## src/rtl/seg7_pkg.sv

```systemverilog
// Shared constants for the stopwatch seven-segment scan driver.
// Contents: active-low segment codes {g,f,e,d,c,b,a}, the anode-off pattern,
// the digit-index-to-anode table, and the scan FSM state encoding.
package seg7_pkg;

  // Active-low segment patterns, bit order {g,f,e,d,c,b,a}
  localparam logic [6:0] SEG_0    = 7'b1000000;
  localparam logic [6:0] SEG_1    = 7'b1111001;
  localparam logic [6:0] SEG_2    = 7'b0100100;
  localparam logic [6:0] SEG_3    = 7'b0110000;
  localparam logic [6:0] SEG_4    = 7'b0011001;
  localparam logic [6:0] SEG_5    = 7'b0010010;
  localparam logic [6:0] SEG_6    = 7'b0000010;
  localparam logic [6:0] SEG_7    = 7'b1111000;
  localparam logic [6:0] SEG_8    = 7'b0000000;
  localparam logic [6:0] SEG_9    = 7'b0010000;
  localparam logic [6:0] SEG_DASH = 7'b0111111;
  localparam logic [6:0] SEG_OFF  = 7'b1111111;

  localparam logic [3:0] AN_OFF = 4'b1111;

  // Indexed by digit position: [3]=minutes (leftmost) .. [0]=tenths
  localparam logic [3:0][3:0] AN_TABLE = {4'b0111, 4'b1011, 4'b1101, 4'b1110};

  typedef enum logic {
    ST_BLANK  = 1'b0,
    ST_ACTIVE = 1'b1
  } state_t;

endpackage

```

## src/rtl/bcd_to_seg7.sv

```systemverilog
// BCD digit to active-low seven-segment pattern; values above 9 show a dash.
// Ports: bcd (4-bit digit in), seg (7-bit {g,f,e,d,c,b,a}, active-low out).
// Purely combinational, no latency.
module bcd_to_seg7
  import seg7_pkg::*;
(
  input  logic [3:0] bcd,
  output logic [6:0] seg
);

  always_comb begin
    seg = SEG_DASH;
    case (bcd)
      4'd0: seg = SEG_0;
      4'd1: seg = SEG_1;
      4'd2: seg = SEG_2;
      4'd3: seg = SEG_3;
      4'd4: seg = SEG_4;
      4'd5: seg = SEG_5;
      4'd6: seg = SEG_6;
      4'd7: seg = SEG_7;
      4'd8: seg = SEG_8;
      4'd9: seg = SEG_9;
      default: seg = SEG_DASH;
    endcase
  end

endmodule

```

## src/rtl/seg7_scan_driver.sv

```systemverilog
// Time-multiplexed M.SS.T driver for a 4-digit common-anode display.
// Ports: tick/clr (clock, sync active-high reset), min/secmsd/seclsd/ten (BCD digits),
// blank_lz (suppress a zero minute digit), an/seg/dp (active-low pins, registered, 1-cycle latency).
module seg7_scan_driver
  import seg7_pkg::*;
#(
  parameter int REFRESH_DIV  = 100000,
  parameter int BLANK_CYCLES = 1000
) (
  input  logic       tick,
  input  logic       clr,
  input  logic [3:0] min,
  input  logic [3:0] secmsd,
  input  logic [3:0] seclsd,
  input  logic [3:0] ten,
  input  logic       blank_lz,
  output logic [3:0] an,
  output logic [6:0] seg,
  output logic       dp
);

  localparam int CW = (REFRESH_DIV > 1) ? $clog2(REFRESH_DIV) : 1;
  localparam logic [CW-1:0] CNT_LAST = CW'(REFRESH_DIV - 1);
  localparam logic [CW-1:0] CNT_ACT  = CW'(BLANK_CYCLES - 1);

  state_t        state, state_nxt;
  logic [CW-1:0] cnt, cnt_nxt;
  logic [1:0]    idx, idx_nxt;

  logic [3:0] snap_min, snap_secmsd, snap_seclsd, snap_ten;
  logic       snap_blank_lz;

  logic       frame_start;
  logic [3:0] digit;
  logic [6:0] dec_seg;
  logic       lz_blank;
  logic [3:0] an_nxt;
  logic [6:0] seg_nxt;
  logic       dp_nxt;

  // Slot sequencing: idx steps down and wraps 0->3 on its own 2-bit width.
  always_comb begin
    state_nxt = state;
    cnt_nxt   = cnt + CW'(1);
    idx_nxt   = idx;
    if (cnt == CNT_LAST) begin
      cnt_nxt   = '0;
      idx_nxt   = idx - 2'd1;
      state_nxt = ST_BLANK;
    end else if (state == ST_BLANK && cnt == CNT_ACT) begin
      state_nxt = ST_ACTIVE;
    end
  end

  always_ff @(posedge tick) begin
    if (clr) begin
      state <= ST_BLANK;
      cnt   <= '0;
      idx   <= 2'd3;
    end else begin
      state <= state_nxt;
      cnt   <= cnt_nxt;
      idx   <= idx_nxt;
    end
  end

  // All four digits are captured together so a frame never mixes two counter values.
  assign frame_start = (state == ST_BLANK) && (idx == 2'd3) && (cnt == '0);

  always_ff @(posedge tick) begin
    if (clr) begin
      snap_min      <= '0;
      snap_secmsd   <= '0;
      snap_seclsd   <= '0;
      snap_ten      <= '0;
      snap_blank_lz <= 1'b0;
    end else if (frame_start) begin
      snap_min      <= min;
      snap_secmsd   <= secmsd;
      snap_seclsd   <= seclsd;
      snap_ten      <= ten;
      snap_blank_lz <= blank_lz;
    end
  end

  always_comb begin
    digit = snap_ten;
    case (idx)
      2'd3: digit = snap_min;
      2'd2: digit = snap_secmsd;
      2'd1: digit = snap_seclsd;
      default: digit = snap_ten;
    endcase
  end

  bcd_to_seg7 u_dec (
    .bcd(digit),
    .seg(dec_seg)
  );

  assign lz_blank = (idx == 2'd3) && snap_blank_lz && (snap_min == 4'd0);

  // Decimal points follow the minute and seconds-units digits (M.SS.T): idx 3 and 1.
  always_comb begin
    an_nxt  = AN_OFF;
    seg_nxt = SEG_OFF;
    dp_nxt  = 1'b1;
    if (state == ST_ACTIVE && !lz_blank) begin
      an_nxt  = AN_TABLE[idx];
      seg_nxt = dec_seg;
      dp_nxt  = ~idx[0];
    end
  end

  always_ff @(posedge tick) begin
    if (clr) begin
      an  <= AN_OFF;
      seg <= SEG_OFF;
      dp  <= 1'b1;
    end else begin
      an  <= an_nxt;
      seg <= seg_nxt;
      dp  <= dp_nxt;
    end
  end

endmodule

```

## config.mk

```make
export PLATFORM = asap7
export DESIGN_NAME = seg7_scan_driver
export DESIGN_NICKNAME = d
export VERILOG_FILES = /design/src/rtl/seg7_pkg.sv /design/src/rtl/bcd_to_seg7.sv /design/src/rtl/seg7_scan_driver.sv
export SDC_FILE = /design/constraint.sdc
export NUM_CORES = 1
export LEC_CHECK = 0
export ABC_CLOCK_PERIOD_IN_PS = 540
export BUFFER_PORTS_ARGS = -buffer_cell BUFx4_ASAP7_75t_R
export CELL_PAD_IN_SITES_DETAIL_PLACEMENT = 1
export CELL_PAD_IN_SITES_GLOBAL_PLACEMENT = 1
export CORE_MARGIN = 1
export CORE_UTILIZATION = 40
export CORNER = BC
export CTS_CLUSTER_DIAMETER = 20
export DETAILED_ROUTE_END_ITERATION = 10
export PLACE_DENSITY = 0.7
export RECOVER_POWER = 25
export SLEW_MARGIN = 20
export SYNTH_ARGS = -nofsm -noshare
export SYNTH_HDL_FRONTEND = slang
export SYNTH_SLANG_ARGS = --single-unit
```

## constraint.sdc

```tcl
# times in ps, capacitances in fF
create_clock -name tick -period 540 [get_ports tick]
set_input_delay 81 -clock tick [delete_from_list [all_inputs] [get_ports tick]]
set_output_delay 81 -clock tick [all_outputs]
set_load 10 [all_outputs]
```

==> results of run 1 <==
-- logic make-up after synthesis --
| family | share of synthesized area [%] |
|---|---|
| xor gates and xnor gates | 2.37 |
| DFF | 42.2 |
| and+or+nand+nor | 29.2 |
| buffers and inverters | 5.34 |
| AOI/OAI and AO/OA | 20.9 |
-- per-layer routing --
metal | vias to the layer above | track usage, % | share of wire (%)
M6 | 0 | 0 | 0
M1 | 903 | - | -
M3 | 62 | 10.0 | 44
M7 | - | 0 | 0
M4 | 11 | 2.01 | 6.3
M2 | 1185 | 14.0 | 47
M5 | 0 | 1.69 | 2.7
-- path summary, 6_finish.rpt --
check / endpoint / slack (ps)
min reg2reg: cnt[12] / 49
max: snap_seclsd[0] / 277
min: cnt[12] / 49
max reg2reg: snap_seclsd[0] / 277
-- through the flow --
stage | worst slack (ps) | total power, mW | util (%)
2_1_floorplan | 314 | 0.195 | -
3_3_place_gp | 283 | 0.204 | 46.6
3_5_place_dp | 281 | 0.204 | 46.6
4_1_cts | 279 | 0.309 | 48.1
5_1_grt | 265 | 0.315 | 47.9
6_report | 277 | 0.308 | 47.9
-- flip-flops by register name, indices dropped and copies added (netlist names) --
register       count
an                 4
cnt               17
dp                 1
idx                2
seg                7
snap_blank_lz      1
snap_min           4
snap_seclsd        4
snap_secmsd        4
snap_ten           4
state              1
-- layout make-up --
type	count	area [µm²]
clock buffer	8	1.27
fill	524	42.4
inverter	19	0.846
multi-input combinational	165	17.7
sequential	49	14.3
tap	66	1.92
timing repair buffer	30	2.86
-- where the power goes --
group / total (mW) / internal [mW] / switching [mW]
sequential: 0.153 / 0.145 / 0.00712
clock: 0.109 / 0.0627 / 0.0462
combinational: 0.0462 / 0.0260 / 0.0201
-- cell usage after synthesis (2+ instances only) --
master,n,area (µm²)
OR2x4,3,0.350
OR5x1,2,0.233
AO211x2,6,1.40
OA211x2,19,2.22
INVx1,18,0.787
DFFHQNx1,49,14.3
AO22x1,3,0.394
AND4x1,5,0.510
OAI21x1,4,0.467
NOR2x1,5,0.437
OR3x1,9,0.787
AOI211x1,6,1.05
AO221x1,2,0.292
AO21x1,13,1.14
NAND2x1,36,3.15
XOR2x2,3,0.481
OR4x1,3,0.306
AND3x1,17,1.49
XNOR2x2,2,0.321
BUFx2,10,0.729
AND2x2,14,1.22
OR2x2,5,0.437
-- worst max-delay path, stage by stage, from the launching register on --
cell and delay (ps):
DFFHQNx1 78, NOR2x1 19, AND3x1 18, NAND3x1 88
OA211x2 40
==> impl_metrics.sql, run 1 <==
INSERT INTO impl_metrics (metric_group, metric, value, unit) VALUES
('cells_and_area', 'final_common_cell', 'DFFHQNx1', ''),
('global_routing', 'grt_start_max_net_pins', '35', ''),
('cells_and_area', 'final_net_count', '289', ''),
('floorplan', 'floorplan.initialDensity', '41.6', '%'),
('drt', 'm4_wirelength', '35', 'µm'),
('critical_path', 'path_max_fanout', '34', ''),
('yosys', 'syn_nets', '264', ''),
('sta', 'max_clock_freq', '3800', 'MHz'),
('sta', 'tightestPinTransition', '213', 'ps'),
('floorplan', 'placementRows', '33', ''),
('floorplan', 'die_width', '11.2', 'µm'),
('clocking', 'clock_tree_from_tritoncts', 'done', ''),
('critical_path', 'reg2reg_depth', '4', ''),
('sta', 'slew_headroom', '33.5', '%'),
('clocking', 'clk_latency', '43', 'ps'),
('critical_path', 'timing.critical_path.from_type', 'flip-flop', ''),
('power', 'pwr_density_cell', '7900', 'nW/µm²'),
('critical_path', 'critPathLaunch', 'idx[0]', ''),
('drt', 'dr.pass1.iters', '2', ''),
('critical_path', 'crit_path_required_time', '573', 'ps'),
('cells_and_area', 'area_delta_synth_final', '15.0', '%'),
('placement', 'dpl.hpwl', '410', 'µm'),
('yosys', 'yosys_most_used_dff', 'DFFHQNx1', ''),
('clocking', 'cts.htree.levels', '2', ''),
('drt', 'route.detailed.wl_per_inst', '1.66', 'µm'),
('critical_path', 'worst-endpoint-arrival', '296', 'ps'),
('placement', 'postPlaceCellArea', '37.9', 'µm²'),
('clocking', 'cts.sink_count', '49', ''),
('placement', 'routabilityCongestion', '0.540', ''),
('yosys', 'number_of_warnings_printed_during_yosys_synthesis', '1', ''),
('drt', 'final_antenna_net_count', '0', ''),
('clocking', 'number_of_buffers_inserted_for_hold_repair_after_clock_tree_synthesis', '0', ''),
('critical_path', 'endpoint_kind_of_the_worst_setup_timing_path', 'flip-flop', ''),
('global_routing', 'wire_length_of_the_first_global_routing_pass', '931', 'µm'),
('yosys', 'synth-async-reset-ratio', '0', '%'),
('critical_path', 'timing_worst_setup_path_type', 'flip-flop to flip-flop', ''),
('clocking', 'post_cts_resize_count', '0', ''),
('drt', 'routed_wirelength', '560', 'µm'),
('placement', 'buffer_ports.inserted', '30', ''),
('power', 'power.leakage', '25.0', 'nW'),
('yosys', 'yosys.cell_types.count', '33', ''),
('cells_and_area', 'drive_above_1_share', '35.8', '%'),
('drt', 'routed-via-count', '2161', ''),
('clocking', 'cts_buffer_depth', '2', ''),
('clocking', 'post-cts-setup-buffers', '0', ''),
('global_routing', 'grt_usage', '5.64', '%'),
('yosys', 'ys_seq_elements', '49', ''),
('critical_path', 'critical_path.reg2reg.startpoint', 'idx[0]', ''),
('sta', 'finalCritPeriodShare', '48.7', '%'),
('sta', 'final-max-slew-violation-count', '0', ''),
('yosys', 'synth.cell_area', '33.8', 'µm²'),
('worst_hold_path', 'worst_hold_path_type', 'flip-flop to flip-flop', ''),
('cells_and_area', 'layout.cells.most_common_list', 'DFFHQNx1 (49), NAND2x1 (36), BUFx4 (23)', ''),
('global_routing', 'via_count_of_the_first_global_routing_pass', '2044', ''),
('sta', 'grt_setup_unrepaired', 'no', ''),
('flow_run', 'cap_viol_max_count', '0', ''),
('drt', 'm3_wirelength', '245', 'µm'),
('status', 'outcome', 'finished, final reports clean', ''),
('worst_hold_path', 'whs_path_depth', '2', ''),
('yosys', 'synthCells', '245', ''),
('clocking', 'inserted_clock_buffers', '5', ''),
('floorplan', 'floorplan.die.height', '11.2', 'µm'),
('sta', 'hold_violations', '0', ''),
('drt', 'wl_m2', '263', 'µm'),
('floorplan', 'dieArea', '125', 'µm²'),
('sta', 'fin_tns_setup', '0', 'ps'),
('drt', 'post-route-drc-count', '0', ''),
('placement', 'placed_cells', '329', ''),
('sta', 'post-route-min-period', '263', 'ps'),
('drt', 'avgViaCountPerCell', '6.41', ''),
('floorplan', 'design.portCount', '31', '');
Power figures use the tool's default switching activity.
==> run 2: changes to the inputs <==
--- a/config.mk
+++ b/config.mk
@@ -5,7 +5,7 @@
 export SDC_FILE = /design/constraint.sdc
 export NUM_CORES = 1
 export LEC_CHECK = 0
-export ABC_CLOCK_PERIOD_IN_PS = 540
+export ABC_CLOCK_PERIOD_IN_PS = 225
 export BUFFER_PORTS_ARGS = -buffer_cell BUFx4_ASAP7_75t_R
 export CELL_PAD_IN_SITES_DETAIL_PLACEMENT = 1
 export CELL_PAD_IN_SITES_GLOBAL_PLACEMENT = 1
@@ -14,7 +14,7 @@
 export CORNER = BC
 export CTS_CLUSTER_DIAMETER = 20
 export DETAILED_ROUTE_END_ITERATION = 10
-export PLACE_DENSITY = 0.7
+export PLACE_DENSITY = 0.73
 export RECOVER_POWER = 25
 export SLEW_MARGIN = 20
 export SYNTH_ARGS = -nofsm -noshare
==> constraint.sdc (replaced) <==
# times in ps, capacitances in fF
create_clock -name tick -period 225 [get_ports tick]
set_input_delay 33.75 -clock tick [delete_from_list [all_inputs] [get_ports tick]]
set_output_delay 33.75 -clock tick [all_outputs]
set_load 10 [all_outputs]
==> run 2 against run 1 <==
Net effect:
- hold slack lost 35 ps
- core utilization grew 1.4 points
- maximum frequency grew 28%
- die area is the same
- power grew 120%
- wire length shrank 1.4%
- design area grew 2.9%
- global-route usage is essentially flat
- sequential power grew 140%
- combinational power grew 150%
- highest routed layer unchanged
==> impl_metrics.sql, run 2 (same netlist as run 1, synthesis figures left out) <==
INSERT INTO impl_metrics (metric_group, metric, value, unit) VALUES
('status', 'outcome', 'finished, final reports clean', ''),
('sta', 'post-route-min-period', '206', 'ps'),
('drt', 'dr.pass1.iters', '3', ''),
('power', 'pwr_density_cell', '17100', 'nW/µm²'),
('cells_and_area', 'nFillCells', '537', ''),
('cells_and_area', 'drive_above_1_share', '39.9', '%'),
('clocking', 'clk_latency', '41', 'ps'),
('global_routing', 'grt_usage', '5.66', '%'),
('global_routing', 'grt_overflow_total', '0', ''),
('floorplan', 'dieArea', '125', 'µm²'),
('critical_path', 'reg2reg_depth', '5', ''),
('clocking', 'post-cts-setup-buffers', '0', ''),
('cells_and_area', 'largest_registers', 'cnt: 17 flops, seg: 7 flops', ''),
('clocking', 'cts.sink_count', '49', ''),
('drt', 'route.detailed.wl_per_inst', '1.56', 'µm'),
('sta', 'final-max-slew-violation-count', '0', ''),
('sta', 'grt_setup_unrepaired', 'no', ''),
('cells_and_area', 'final_net_count', '306', ''),
('worst_hold_path', 'hold_path.startpoint', 'min[1]', ''),
('critical_path', 'capturing_point_of_the_worst_reg2reg_path', 'cnt[16]', ''),
('global_routing', 'wire_length_of_the_first_global_routing_pass', '930', 'µm'),
('cells_and_area', 'max_reg_flops', '17', ''),
('flow_run', 'cap_viol_max_count', '0', ''),
('floorplan', 'floorplan.core_area', '81.3', 'µm²'),
('drt', 'routed-via-count', '2159', ''),
('critical_path', 'worst-endpoint-arrival', '240', 'ps'),
('cells_and_area', 'design_area', '40.1', 'µm²'),
('drt', 'avgViaCountPerCell', '6.10', ''),
('clocking', 'number_of_buffers_inserted_for_hold_repair_after_clock_tree_synthesis', '0', ''),
('floorplan', 'floorplan.die.height', '11.2', 'µm'),
('placement', 'buffer_ports.inserted', '30', ''),
('sta', 'slew_headroom', '69.0', '%'),
('cells_and_area', 'seqCellArea', '14.3', 'µm²'),
('sta', 'fin_tns_setup', '0', 'ps'),
('placement', 'routabilityCongestion', '0.543', ''),
('clocking', 'inserted_clock_buffers', '5', ''),
('sta', 'hold_violations', '0', ''),
('sta', 'max_clock_freq', '4860', 'MHz'),
('floorplan', 'design.portCount', '31', ''),
('power', 'power_total', '0.683', 'mW'),
('critical_path', 'timing_worst_setup_path_type', 'flip-flop to flip-flop', ''),
('critical_path', 'timing.critical_path.from_type', 'flip-flop', ''),
('clocking', 'cts.htree.levels', '2', ''),
('critical_path', 'path_max_fanout', '4', ''),
('power', 'vdd_ir_drop_max', '0.00348', 'V'),
('cells_and_area', 'n_antenna_cell', '0', ''),
('clocking', 'post_cts_resize_count', '0', ''),
('critical_path', 'endpoint_kind_of_the_worst_setup_timing_path', 'flip-flop', ''),
('sta', 'tightestPinTransition', '99.3', 'ps'),
('clocking', 'cts_buffer_depth', '2', ''),
('critical_path', 'critical_path.reg2reg.startpoint', 'cnt[8]', ''),
('worst_hold_path', 'whs_path_depth', '2', ''),
('power', 'power.leakage', '26.6', 'nW'),
('sta', 'clock-skew-final', '4.26', 'ps'),
('cells_and_area', 'final_common_cell', 'DFFHQNx1', ''),
('sta', 'finalSetupViolations', '0', ''),
('floorplan', 'placementRows', '33', ''),
('global_routing', 'grt_start_max_net_pins', '35', ''),
('cells_and_area', 'layout.cells.most_common_list', 'DFFHQNx1 (48), NAND2x1 (36), BUFx2 (20)', ''),
('clocking', 'clockRootBuffer', 'BUFx2', ''),
('placement', 'dpl.hpwl', '419', 'µm'),
('drt', 'first_iter_violations', '54', ''),
('clocking', 'clock_tree_from_tritoncts', 'done', ''),
('critical_path', 'crit_path_required_time', '259', 'ps'),
('drt', 'final_antenna_net_count', '0', ''),
('clocking', 'clkTransAtPathRegs', '32', 'ps'),
('placement', 'postPlaceCellArea', '39.5', 'µm²'),
('sta', 'finalCritPeriodShare', '91.4', '%'),
('drt', 'routed_wirelength', '552', 'µm'),
('critical_path', 'reg2reg_setup_slack', '19', 'ps'),
('worst_hold_path', 'hold_path_sink', 'snap_min[1]', ''),
('cells_and_area', 'multi_input_area', '17.7', 'µm²'),
('floorplan', 'floorplan.initialDensity', '41.6', '%'),
('cells_and_area', 'registers.top_by_ff_count', 'cnt', ''),
('cells_and_area', 'area_delta_synth_final', '18.4', '%'),
('floorplan', 'die_width', '11.2', 'µm'),
('worst_hold_path', 'worst_hold_path_type', 'primary input to flip-flop', ''),
('global_routing', 'via_count_of_the_first_global_routing_pass', '2093', ''),
('drt', 'post-route-drc-count', '0', '');
-- run 2: changes by cell type in the layout (fill, tap and decap cells not counted), sizes merged --
cell,before,now
BUF,38,55
-- run 2: worst max-delay path, cell delays in order, from the launching register on --
cell and delay (ps):
DFFHQNx1 49, OR5x1 38, OR5x2 40, OR4x1 31, XOR2x2 27, AND2x4 13
-- run 2: how the worst max path moves through the flow --
stage	startpoint	endpoint	slack [ps]	cells past startpoint
after global routing	idx[0]	seg[3]	13	5
after detailed placement	cnt[8]	cnt[16]	19	5
final	cnt[8]	cnt[16]	19	5
after floorplan	cnt[0]	cnt[16]	1	6
after CTS	cnt[8]	cnt[16]	19	5
after global placement	cnt[8]	cnt[16]	21	5
-- run 2: cell type report --
cell class,instances,area share [%]
Clock buffer,8,2.37
Inverter,19,2.11
Multi-Input combinational cell,165,44.3
Sequential cell,49,35.7
Tap cell,66,4.80
Timing Repair Buffer,47,10.7
-- run 2: metal layers --
layer  wire, µm  part of all wire [%]  track usage, %  vias up
M1            -                     -               -      937
M7            0                     0               0        -
M6            0                     0               0        0
M4           32                   5.8            1.82       16
M2          260                    47            13.6     1142
M5           18                   3.3            2.23        0
M3          241                    44            10.2       64
-- run 2: per-stage QoR --
stage	hold WS (ps)	utilization [%]	setup slack [ps]	instances
floorplan	44.8	-	1.29	245
global placement	47.7	48.6	21.1	346
detailed placement	48.0	48.6	19.2	346
CTS	13.6	49.7	18.8	354
global route	11.8	49.3	12.6	354
finish	14.8	49.3	19.2	354
-- run 2: power breakdown --
group | switching, mW | total [mW] | internal (mW)
clock network | 0.105 | 0.205 | 0.101
registers | 0.0152 | 0.364 | 0.349
logic | 0.0510 | 0.114 | 0.0625
==> run 3: changes to the inputs <==
--- a/config.mk
+++ b/config.mk
@@ -6,7 +6,6 @@
 export NUM_CORES = 1
 export LEC_CHECK = 0
 export ABC_CLOCK_PERIOD_IN_PS = 225
-export BUFFER_PORTS_ARGS = -buffer_cell BUFx4_ASAP7_75t_R
 export CELL_PAD_IN_SITES_DETAIL_PLACEMENT = 1
 export CELL_PAD_IN_SITES_GLOBAL_PLACEMENT = 1
 export CORE_MARGIN = 1
@@ -14,7 +13,8 @@
 export CORNER = BC
 export CTS_CLUSTER_DIAMETER = 20
 export DETAILED_ROUTE_END_ITERATION = 10
-export PLACE_DENSITY = 0.73
+export DONT_BUFFER_PORTS = 1
+export PLACE_DENSITY = 0.69
 export RECOVER_POWER = 25
 export SLEW_MARGIN = 20
 export SYNTH_ARGS = -nofsm -noshare
==> run 3 against run 2 <==
Net effect:
- wire length is 1.6% higher
- sequential share of layout area is 1.8 points higher
- non-clock buffer count is 14 lower
- count of clock-buffer cells in the layout is 1 lower
- design area is 4.8% lower
- power is 8.4% lower
- die area stayed put
==> impl_metrics.sql, run 3 (same netlist as run 1, synthesis figures left out) <==
INSERT INTO impl_metrics (metric_group, metric, value, unit) VALUES
('cells_and_area', 'design_area', '38.1', 'µm²'),
('clocking', 'cts_buffer_depth', '2', ''),
('drt', 'dr.pass1.iters', '3', ''),
('global_routing', 'via_count_of_the_first_global_routing_pass', '2075', ''),
('clocking', 'cts.sink_count', '49', ''),
('clocking', 'post-cts-setup-buffers', '0', ''),
('floorplan', 'floorplan.die.height', '11.2', 'µm'),
('floorplan', 'floorplan.core_area', '81.3', 'µm²'),
('sta', 'finalSetupViolations', '0', ''),
('drt', 'post-route-drc-count', '0', ''),
('global_routing', 'grt_overflow_total', '0', ''),
('drt', 'routed-via-count', '2119', ''),
('placement', 'routabilityCongestion', '0.561', ''),
('drt', 'route.detailed.wl_per_inst', '1.65', 'µm'),
('cells_and_area', 'final_net_count', '292', ''),
('sta', 'finalCritPeriodShare', '91.6', '%'),
('power', 'power.leakage', '24.1', 'nW'),
('global_routing', 'wire_length_of_the_first_global_routing_pass', '939', 'µm'),
('placement', 'buffer_ports.inserted', '0', ''),
('critical_path', 'timing.critical_path.from_type', 'flip-flop', ''),
('global_routing', 'grt_start_max_net_pins', '35', ''),
('drt', 'avgViaCountPerCell', '6.23', ''),
('clocking', 'inserted_clock_buffers', '5', ''),
('power', 'vdd_ir_drop_max', '0.00334', 'V'),
('flow_run', 'cap_viol_max_count', '0', ''),
('sta', 'max_clock_freq', '4850', 'MHz'),
('cells_and_area', 'drive_above_1_share', '36.9', '%'),
('floorplan', 'design.portCount', '31', ''),
('sta', 'hold_violations', '0', ''),
('sta', 'tightestPinTransition', '96.8', 'ps'),
('cells_and_area', 'final_common_cell', 'DFFHQNx1', ''),
('critical_path', 'max_stage_delay', '49', 'ps'),
('drt', 'final_antenna_net_count', '0', ''),
('status', 'outcome', 'finished, final reports clean', ''),
('clocking', 'clock_tree_from_tritoncts', 'done', ''),
('power', 'pwr_density_cell', '16400', 'nW/µm²'),
('clocking', 'cts.htree.levels', '2', ''),
('floorplan', 'die_width', '11.2', 'µm'),
('clocking', 'clockRootBuffer', 'BUFx2', ''),
('critical_path', 'worst-endpoint-arrival', '240', 'ps'),
('clocking', 'post_cts_resize_count', '0', ''),
('clocking', 'clkTransAtPathRegs', '32', 'ps'),
('floorplan', 'floorplan.initialDensity', '41.6', '%'),
('floorplan', 'placementRows', '33', ''),
('cells_and_area', 'largest_registers', 'cnt: 17 flops, seg: 7 flops', ''),
('cells_and_area', 'max_reg_flops', '17', ''),
('cells_and_area', 'n_antenna_cell', '0', ''),
('sta', 'fin_hold_ws', '9.23', 'ps'),
('sta', 'grt_setup_unrepaired', 'no', ''),
('critical_path', 'worst_path_max_delay_cell', 'DFFHQNx1', ''),
('cells_and_area', 'fin_cells', '340', ''),
('floorplan', 'dieArea', '125', 'µm²'),
('critical_path', 'endpoint_kind_of_the_worst_setup_timing_path', 'flip-flop', ''),
('placement', 'postPlaceCellArea', '36.3', 'µm²'),
('critical_path', 'reg2reg_depth', '5', ''),
('placement', 'placed_cells', '315', ''),
('global_routing', 'grt_usage', '5.71', '%'),
('drt', 'routed_wirelength', '561', 'µm'),
('cells_and_area', 'layout.cells.most_common_list', 'DFFHQNx1 (48), NAND2x1 (36), BUFx2 (24)', ''),
('sta', 'fin_tns_setup', '0', 'ps'),
('drt', 'first_iter_violations', '42', ''),
('cells_and_area', 'registers.top_by_ff_count', 'cnt', ''),
('cells_and_area', 'area_delta_synth_final', '12.7', '%'),
('worst_hold_path', 'worst_hold_path_type', 'primary input to flip-flop', ''),
('sta', 'final-max-slew-violation-count', '0', ''),
('clocking', 'number_of_buffers_inserted_for_hold_repair_after_clock_tree_synthesis', '17', ''),
('critical_path', 'path_max_fanout', '4', ''),
('critical_path', 'reg2reg_setup_slack', '19', 'ps'),
('cells_and_area', 'layout.core_utilization', '46.9', '%'),
('sta', 'slew_headroom', '69.7', '%'),
('clocking', 'clk_latency', '42', 'ps'),
('critical_path', 'crit_path_required_time', '259', 'ps'),
('placement', 'dpl.hpwl', '410', 'µm'),
('sta', 'post-route-min-period', '206', 'ps'),
('sta', 'clock-skew-final', '4.25', 'ps'),
('critical_path', 'path_cells', 'OR5x1 > OR5x2 > OR4x1 > XOR2x2 > AND2x4', ''),
('critical_path', 'timing_worst_setup_path_type', 'flip-flop to flip-flop', ''),
('worst_hold_path', 'whs_path_depth', '2', '');
run 3: changes by cell type in the layout (fill, tap and decap cells not counted):
cell / change
BUFx2: +4
BUFx6f: -1
INVx3: +1
BUFx4: -18
BUFx24: -1
BUFx4f: +1
run 3: power by group:
| group | switching (mW) | internal [mW] | total [mW] |
|---|---|---|---|
| clock | 0.104 | 0.0492 | 0.153 |
| combinational | 0.0504 | 0.0579 | 0.108 |
| sequential | 0.0150 | 0.349 | 0.364 |
| total | 0.169 | 0.456 | 0.626 |
run 3: cell type report:
cell class,count,area [µm²]
timing repair buffer,33,2.68
multi-input combinational,165,17.7
clock inverter,1,0.0729
inverter,19,0.846
tap,66,1.92
clock buffer,7,0.554
fill,504,43.2
sequential,49,14.3
run 3: worst max-delay path: cells and delay by family, from the launching register on:
family        cells  cell delay, ps
simple gates      4             122
xor+xnor          1              27
flops             1              49
run 3: per-stage QoR:
step | setup WS, ps | total power [mW]
2_1_floorplan | 1.29 | 0.468
3_3_place_gp | 20.6 | 0.479
3_5_place_dp | 19.1 | 0.479
4_1_cts | 18.6 | 0.630
5_1_grt | 15.0 | 0.645
6_report | 18.8 | 0.626
run 3: worst paths after layout:
kind,from,end
worst min register to register,cnt[4],cnt[4]
worst max-delay path,cnt[9],cnt[16]
worst max register to register,cnt[9],cnt[16]
worst min-delay path,ten[1],snap_ten[1]
run 3: layer usage:
layer  vias to the layer above  global-route usage (%)  wire length (µm)
M1                         909                       -                 -
M2                        1122                    14.1               263
M3                          74                    9.95               244
M4                          14                    2.11                38
M5                           0                    1.92                15
M6                           0                       0                 0
M7                           -                       0                 0
